**config.mk**
```make
export PLATFORM = asap7
export DESIGN_NAME = pipeline_reg
export DESIGN_NICKNAME = d
export VERILOG_FILES = /design/src/rtl/pipeline_reg_pkg.sv /design/src/rtl/pipeline_stage.sv /design/src/rtl/pipeline_reg.sv
export SDC_FILE = /design/constraint.sdc
export NUM_CORES = 1
export LEC_CHECK = 0
export BUFFER_PORTS_ARGS = -buffer_cell BUFx4_ASAP7_75t_R
export CAP_MARGIN = 20
export CORE_MARGIN = 0.75
export CORE_UTILIZATION = 40
export CORNER = BC
export CTS_BUF_LIST = BUFx4_ASAP7_75t_R BUFx8_ASAP7_75t_R BUFx16f_ASAP7_75t_R
export DETAILED_ROUTE_END_ITERATION = 6
export HOLD_SLACK_MARGIN = 15.0
export PLACE_DENSITY = 0.76
export SLEW_MARGIN = 20
export SYNTH_ARGS = -nofsm -noshare
export SYNTH_HDL_FRONTEND = slang
export SYNTH_SLANG_ARGS = --single-unit
```
**constraint.sdc**
```tcl
# times in ps, capacitances in fF
create_clock -name CLK -period 80 [get_ports CLK]
set_input_delay 8 -clock CLK [delete_from_list [all_inputs] [get_ports CLK]]
set_output_delay 8 -clock CLK [all_outputs]
set_load 5 [all_outputs]
```
**src/rtl/pipeline_reg_pkg.sv**
```systemverilog
// pipeline_reg_pkg: shared widths, depth limit and word type for the pipeline delay line.
package pipeline_reg_pkg;
    localparam int PIPE_DEFAULT_WIDTH = 32;
    localparam int PIPE_MAX_DEPTH     = 64;
    typedef logic [PIPE_DEFAULT_WIDTH-1:0] pipe_word_t;
endpackage

```
**src/rtl/pipeline_stage.sv**
```systemverilog
// pipeline_stage: one WIDTH-bit register with asynchronous active-low reset to RESET_VAL.
module pipeline_stage
    import pipeline_reg_pkg::*;
#(
    parameter int               WIDTH     = PIPE_DEFAULT_WIDTH,
    parameter logic [WIDTH-1:0] RESET_VAL = '0
) (
    input  logic             i_clk,
    input  logic             i_rst_n,
    input  logic [WIDTH-1:0] i_d,
    output logic [WIDTH-1:0] o_q
);
    logic [WIDTH-1:0] r_q;
    always_ff @(posedge i_clk or negedge i_rst_n) begin
        if (!i_rst_n) r_q <= RESET_VAL;
        else          r_q <= i_d;
    end
    assign o_q = r_q;
endmodule

```
**src/rtl/pipeline_reg.sv**
```systemverilog
// pipeline_reg: fixed-latency delay line of DEPTH register stages; DEPTH=0 is a plain wire.
module pipeline_reg
    import pipeline_reg_pkg::*;
#(
    parameter int               DEPTH     = 1,
    parameter int               WIDTH     = PIPE_DEFAULT_WIDTH,
    parameter logic [WIDTH-1:0] RESET_VAL = '0
) (
    input  logic             CLK,
    input  logic             RST_N,
    input  logic [WIDTH-1:0] in,
    output logic [WIDTH-1:0] out
);
    if (DEPTH < 0 || DEPTH > PIPE_MAX_DEPTH || WIDTH < 1) begin : g_bad_params
        $error("pipeline_reg: DEPTH=%0d must be 0..%0d and WIDTH=%0d must be >= 1",
               DEPTH, PIPE_MAX_DEPTH, WIDTH);
    end
    if (DEPTH == 0) begin : g_bypass
        // clock and reset are deliberately unused in the bypass
        logic w_unused;
        assign w_unused = &{1'b0, CLK, RST_N};
        assign out = in;
    end else begin : g_pipe
        logic [WIDTH-1:0] w_stage [0:DEPTH];
        assign w_stage[0] = in;
        for (genvar k = 0; k < DEPTH; k++) begin : g_stage
            pipeline_stage #(
                .WIDTH     (WIDTH),
                .RESET_VAL (RESET_VAL)
            ) u_stage (
                .i_clk   (CLK),
                .i_rst_n (RST_N),
                .i_d     (w_stage[k]),
                .o_q     (w_stage[k+1])
            );
        end
        assign out = w_stage[DEPTH];
    end
endmodule

```
==> flow_metrics.tcl, run 1 <==
set metrics [dict create \
    stop_stage "global routing" \
    h-tree-depth 2 \
    initial_core_util 0.407 \
    worstEndpointType "primary output" \
    dpl.hpwl_um 211 \
    chipWidth_um 7.52 \
    syn_area_per_cell_um2 0.223 \
    grt_max_degree 33 \
    portBuffers 65 \
    cts_setup_buffers 0 \
    clock-sinks 32 \
    io_pins 66 \
    clockBufferDepth 2 \
    synth_seq_cells 32 \
    cts_inserted_buffers 5 \
    status "stopped before the end" \
    yosysSeqAreaShare 0.836 \
    firstError "[ERROR DPL-0033] detailed placement checks failed during check placement." \
    gp_congestion 0.544 \
    die_h_um 7.52 \
    grt-worst-endpoint "out[13]" \
    synthCells 65 \
    syn_area_um2 14.5 \
    rows 22 \
    synth_cell_types 3 \
    ys_warn_count 1 \
    clockRootBuffer "BUFx4" \
]
## kinds of logic after synthesis
| group | after synthesis | share of synthesized area |
|---|---|---|
| buffers and inverters | 32 | 0.161 |
| DFF | 32 | 0.836 |
| other | 1 | 0.00302 |
## stage by stage
step / area, um2 / std cells / TNS (ps) / worst slack, ps / hold slack (ps)
after floorplan: 15.9 / 96 / 0 / 18.3 / -8.90
after global placement: 23.8 / 205 / 0 / 2.90 / 14.3
after detailed placement: 23.8 / 205 / 0 / 0.517 / 14.3
after CTS: 33.2 / 313 / -1127 / -38.2 / -4.79
## synthesized netlist by cell type
cell type / count / area share
TIEHIx1: 1 / 0.0030
INVx3: 32 / 0.16
DFFASRHQNx1: 32 / 0.84
## repair_timing
action	in CTS
cloned	0
endpoints found under the hold margin	64
endpoints found under the setup margin	32
hold buffers	101
gates resized for setup	64
==> run 2: changes to the inputs <==
Settings changed: CORE_AREA set to 0.8 0.8 8.9 9.1, CORE_MARGIN 0.75 to not set, CORE_UTILIZATION 40 to not set, CTS_BUF_LIST BUFx4_ASAP7_75t_R BUFx8_ASAP7_75t_R BUFx16f_ASAP7_75t_R to not set, DIE_AREA set to 0 0 9.7 9.9, HOLD_SLACK_MARGIN 15.0 to not set, PLACE_DENSITY 0.76 to not set, PLACE_DENSITY_LB_ADDON set to 0.15.
Clock period 80 ps to 105 ps, I/O delays scaled along.
==> run 2 against run 1 <==
The flow now finishes, with violations (negative setup slack). Synthesized cell count unchanged. Synthesized area unchanged.
==> flow_metrics.tcl, run 2 <==
set metrics [dict create \
    status "finished with violations" \
    violations "negative setup slack" \
    synth_compound_area_frac 0 \
    drtPass1Iterations 2 \
    worst_slack_ps -11.9 \
    cts_inserted_buffers 5 \
    core_area_um2 65.2 \
    async_reset_ff_frac 1.00 \
    hold_end "g_pipe.g_stage[0].u_stage.o_q[8]$_DFF_PN0_" \
    fmax_ghz 8.56 \
    clkTransAtPathRegs_ps 21 \
    synth_seq_cells 32 \
    clockBufferDepth 2 \
    num_antenna_cells 0 \
    grt_pass1_wl_um 600 \
    die_area_um2 96.0 \
    mostFrequentLayoutCell "BUFx2" \
    cp_data_required_time_ps 95 \
    synthAdderAreaFrac 0 \
    die_h_um 9.90 \
    netlist_top_cells_count "DFFASRHQNx1 (32), INVx3 (32), TIEHIx1 (1)" \
    nMultiInputCombCells 0 \
    grt_max_degree 33 \
    hold_path.class "in2reg" \
    wl_m4_um 29 \
    viasPerCell 3.99 \
    top_layer "M5" \
    cp_max_fo 1 \
    routedWlPerCell_um 1.01 \
    final-hold-violation-count 0 \
    critPathKind "reg2out" \
    drive_gt1_frac 0.760 \
    portBuffers 65 \
    clock-sinks 32 \
    power_density_nw_per_um2 28100 \
    synthFlopType "DFFASRHQNx1" \
    placed_cells 221 \
    dpl.hpwl_um 214 \
    cts_tree "built" \
    cts_setup_buffers 0 \
    arrival_ps 106 \
    pre_cts_ws_ps 24.8 \
    grt_pass1_vias 1485 \
    wl_m2_um 105 \
    final_cells 327 \
    endpoint_kind "primary output" \
    setup_violations 32 \
    clockRootBuffer "BUFx2" \
    ir_drop_mv 6.00 \
    ant_nets 0 \
    num_vias 1305 \
    min_period_ps 117 \
    gp_congestion 0.536 \
    fin_nets 300 \
    syn2layout_area_growth_pct 131 \
    min_path_cells 4 \
    io_pins 66 \
    synth_comb_area_leader "buffers and inverters" \
    grt_use_total 0.0495 \
    syn_area_per_cell_um2 0.223 \
    final_cell_mix "BUFx2 (105), BUFx4 (33)" \
    chipWidth_um 9.70 \
    synthTopCellsByArea "DFFASRHQNx1 (84%), INVx3 (16%), TIEHIx1 (0.30%)" \
    drc 0 \
    fin_tns_setup_ps -330 \
    relSlewSlack 0.681 \
    startpoint_type "flip-flop" \
    hp-start "in[8]" \
    rows 30 \
    synth_top_area_frac 0.836 \
    synthCells 65 \
    drv_cap 0 \
    rsz0062_at_grt "true" \
    ys_warn_count 1 \
    syn_area_um2 14.5 \
    synth_cell_types 3 \
    grt_overflow 0 \
    synth_xor_area_frac 0 \
    largest_reg_flops 32 \
    multi_input_area_um2 0 \
    synth_area_leader_cell "DFFASRHQNx1" \
    wl_m3_um 175 \
    h-tree-depth 2 \
    yosysSeqAreaShare 0.836 \
    leakage_nw 16.8 \
    fin_crit_sh 1.11 \
    initial_core_util 0.223 \
    max_slew.worst_pin.slew_ps 102 \
    maxSlewViolCount 0 \
    wirelength_um 331 \
    synth-simple-area-share 0 \
    drt_iter0_drc 5 \
]
[run 2: cells by family after synthesis]
kind of cell	count (synthesis)
flops	32
other cells	1
buf+inv	32
[run 2: worst max path at each step]
stage | endpoint | cells past startpoint | from
2_1_floorplan | out[0] | 1 | g_pipe.g_stage[0].u_stage.o_q[0]$_DFF_PN0_
3_3_place_gp | out[8] | 2 | g_pipe.g_stage[0].u_stage.o_q[8]$_DFF_PN0_
3_5_place_dp | out[7] | 2 | g_pipe.g_stage[0].u_stage.o_q[7]$_DFF_PN0_
4_1_cts | out[7] | 2 | g_pipe.g_stage[0].u_stage.o_q[7]$_DFF_PN0_
5_1_grt | out[6] | 2 | g_pipe.g_stage[0].u_stage.o_q[6]$_DFF_PN0_
6_report | out[17] | 2 | g_pipe.g_stage[0].u_stage.o_q[17]$_DFF_PN0_
[run 2: area by class of cell]
cell class | count | area, um2
flip-flops and latches | 32 | 12.1
clock buffers | 8 | 0.685
inverters | 32 | 2.33
fillers | 346 | 31.7
tie cells | 32 | 1.40
well taps | 60 | 1.75
repair buffers | 163 | 15.2
[run 2: metal layers]
layer  global-route usage  vias to the layer above
M6                      0                        0
M5                 0.0263                        0
M3                  0.110                       81
M4                 0.0228                       37
M7                      0                        -
M1                      -                      531
M2                 0.0831                      656
[run 2: repair_timing]
item	in CTS	in global routing
hold buffers	98	0
endpoints found under the setup margin	32	32
resized for setup	64	0
endpoints found under the hold margin	64	0
[run 2: metrics by stage]
step,utilization,hold WS (ps),instance area (um2),total power [W]
4_1_cts,0.514,9.97,33.5,0.000954
5_1_grt,0.514,9.16,33.5,0.000979
2_1_floorplan,-,-6.40,15.9,0.000475
6_report,0.514,11.8,33.5,0.000942
3_5_place_dp,0.372,16.8,24.2,0.000574
3_3_place_gp,0.372,16.7,24.2,0.000574
[run 2: report_power, final]
part / total (W) / switching (W) / leakage, nW / internal [W]
Clock: 0.000274 / 0.000143 / 0.457 / 0.000131
Sequential: 0.000402 / 0.0000186 / 3.81 / 0.000383
Combinational: 0.000266 / 0.000105 / 12.5 / 0.000161
Total: 0.000942 / 0.000267 / 16.8 / 0.000675
[run 2: critical path: stages, from the launching register on]
cell and delay, ps:
DFFASRHQNx1 48, INVx3 8, BUFx6f 14
No activity file was read; power rests on OpenSTA's default activity.
==> run 3: changes to the inputs <==
Settings changed: CTS_BUF_LIST set to BUFx4_ASAP7_75t_R BUFx8_ASAP7_75t_R BUFx16f_ASAP7_75t_R.
==> run 3 against run 2 <==
The run still ends with negative setup slack unresolved. Flip-flop and latch count is the same. Die area did not move. Via count did not move. Setup slack got worse by 1.9 ps. Fmax shrank 1.6%. Utilization increased by 0.31 points. Total power increased by 7.7%.
==> flow_metrics.tcl, run 3 (synthesized netlist as in run 2, its figures left out) <==
set metrics [dict create \
    status "finished with violations" \
    grt_pass1_wl_um 600 \
    mostFrequentLayoutCell "BUFx2" \
    critPathMaxStageDelay_ps 46 \
    max_slew.worst_pin.slew_ps 101 \
    routedWlPerCell_um 1.01 \
    wirelength_um 331 \
    setup_violations 32 \
    dpl.hpwl_um 214 \
    num_antenna_cells 0 \
    gp_congestion 0.536 \
    clockBufferDepth 2 \
    worstSetupStartpoint "g_pipe.g_stage[0].u_stage.o_q[17]$_DFF_PN0_" \
    grt_overflow 0 \
    violations "negative setup slack" \
    grt_use_total 0.0495 \
    cp_slowest_cell "DFFASRHQNx1" \
    die_area_um2 96.0 \
    grt_max_degree 33 \
    final_cell_mix "BUFx2 (98), BUFx4 (40)" \
    fmax_ghz 8.42 \
    drive_gt1_frac 0.760 \
    critPathKind "reg2out" \
    maxSlewViolCount 0 \
    nMultiInputCombCells 0 \
    min_period_ps 119 \
    portBuffers 65 \
    num_vias 1305 \
    relSlewSlack 0.684 \
    viasPerCell 3.99 \
    syn2layout_area_growth_pct 132 \
    rows 30 \
    final_util 0.517 \
    cp_num_cells 2 \
    hp-start "in[8]" \
    cp_data_required_time_ps 95 \
    initial_core_util 0.223 \
    clock-sinks 32 \
    hold_path.class "in2reg" \
    fin_crit_sh 1.13 \
    crit_buf_inv 2 \
    clkTransAtPathRegs_ps 14 \
    arrival_ps 108 \
    clockRootBuffer "BUFx4" \
    endpoint_kind "primary output" \
    endpoint "out[17]" \
    drc 0 \
    ir_drop_mv 7.24 \
    cp_top_family "flip-flops" \
    final-hold-violation-count 0 \
    cts_inserted_buffers 5 \
    h-tree-depth 2 \
    min_path_cells 4 \
    multi_input_area_um2 0 \
    chipWidth_um 9.70 \
    whs_ps 9.59 \
    core_area_um2 65.2 \
    die_h_um 9.90 \
    drt_iter0_drc 5 \
    power_density_nw_per_um2 30100 \
    drtPass1Iterations 2 \
    rsz0062_at_grt "true" \
    largest_reg_flops 32 \
    grt_pass1_vias 1485 \
    io_pins 66 \
    n_fill_cell 348 \
    cts_tree "built" \
    leakage_nw 17.0 \
    startpoint_type "flip-flop" \
    fin_nets 300 \
    cp_max_fo 1 \
    crit_chain "INVx3 -> BUFx6f" \
    drv_cap 0 \
    worst_slack_ps -13.8 \
    ant_nets 0 \
]
run 3: changes by cell type in the layout (fill, tap and decap cells not counted):
cell   change
BUFx2      -7
BUFx4      +7
run 3: cell type report:
class	count	area, um2	area share
tie	32	1.40	0.0416
timing repair buffer	163	15.2	0.451
tap	60	1.75	0.0519
sequential	32	12.1	0.360
clock buffer	8	0.889	0.0264
inverter	32	2.33	0.0693
run 3: worst min-delay path by stage:
stage                                             endpoint  slack [ps]
4_1_cts        g_pipe.g_stage[0].u_stage.o_q[21]$_DFF_PN0_           8
6_report        g_pipe.g_stage[0].u_stage.o_q[8]$_DFF_PN0_          10
3_3_place_gp    g_pipe.g_stage[0].u_stage.o_q[2]$_DFF_PN0_          17
3_5_place_dp   g_pipe.g_stage[0].u_stage.o_q[13]$_DFF_PN0_          17
5_1_grt         g_pipe.g_stage[0].u_stage.o_q[2]$_DFF_PN0_           8
2_1_floorplan   g_pipe.g_stage[0].u_stage.o_q[0]$_DFF_PN0_          -6
run 3: routing by layer:
metal | wire, um | GRT usage | up-vias
M1 | - | - | 531
M2 | 105 | 0.0831 | 656
M3 | 175 | 0.110 | 81
M4 | 29 | 0.0228 | 37
M5 | 21 | 0.0263 | 0
M6 | 0 | 0 | 0
M7 | 0 | 0 | -
run 3: where the power goes:
group | total (W) | internal, W | switching (W)
combinational | 0.000266 | 0.000161 | 0.000105
clock | 0.000345 | 0.000201 | 0.000144
sequential | 0.000404 | 0.000385 | 0.0000186
run 3: metrics by stage:
step	worst slack, ps	setup TNS (ps)	std cells	total power (W)	cell area (um2)
3_3_place_gp	24.9	0	221	0.000574	24.2
6_report	-13.8	-395	327	0.00101	33.7
2_1_floorplan	40.8	0	96	0.000475	15.9
3_5_place_dp	24.8	0	221	0.000574	24.2
5_1_grt	-18.8	-524	327	0.00105	33.7
4_1_cts	-14.3	-429	327	0.00103	33.7
run 3: timing repair:
item                                    CTS  global route
endpoints found under the hold margin    64             0
hold buffers                             98             0
gates resized for setup                  64             0
endpoints found under the setup margin   32            32
gates cloned                              0             0
setup buffers                             0             0
pin swaps                                 0             0
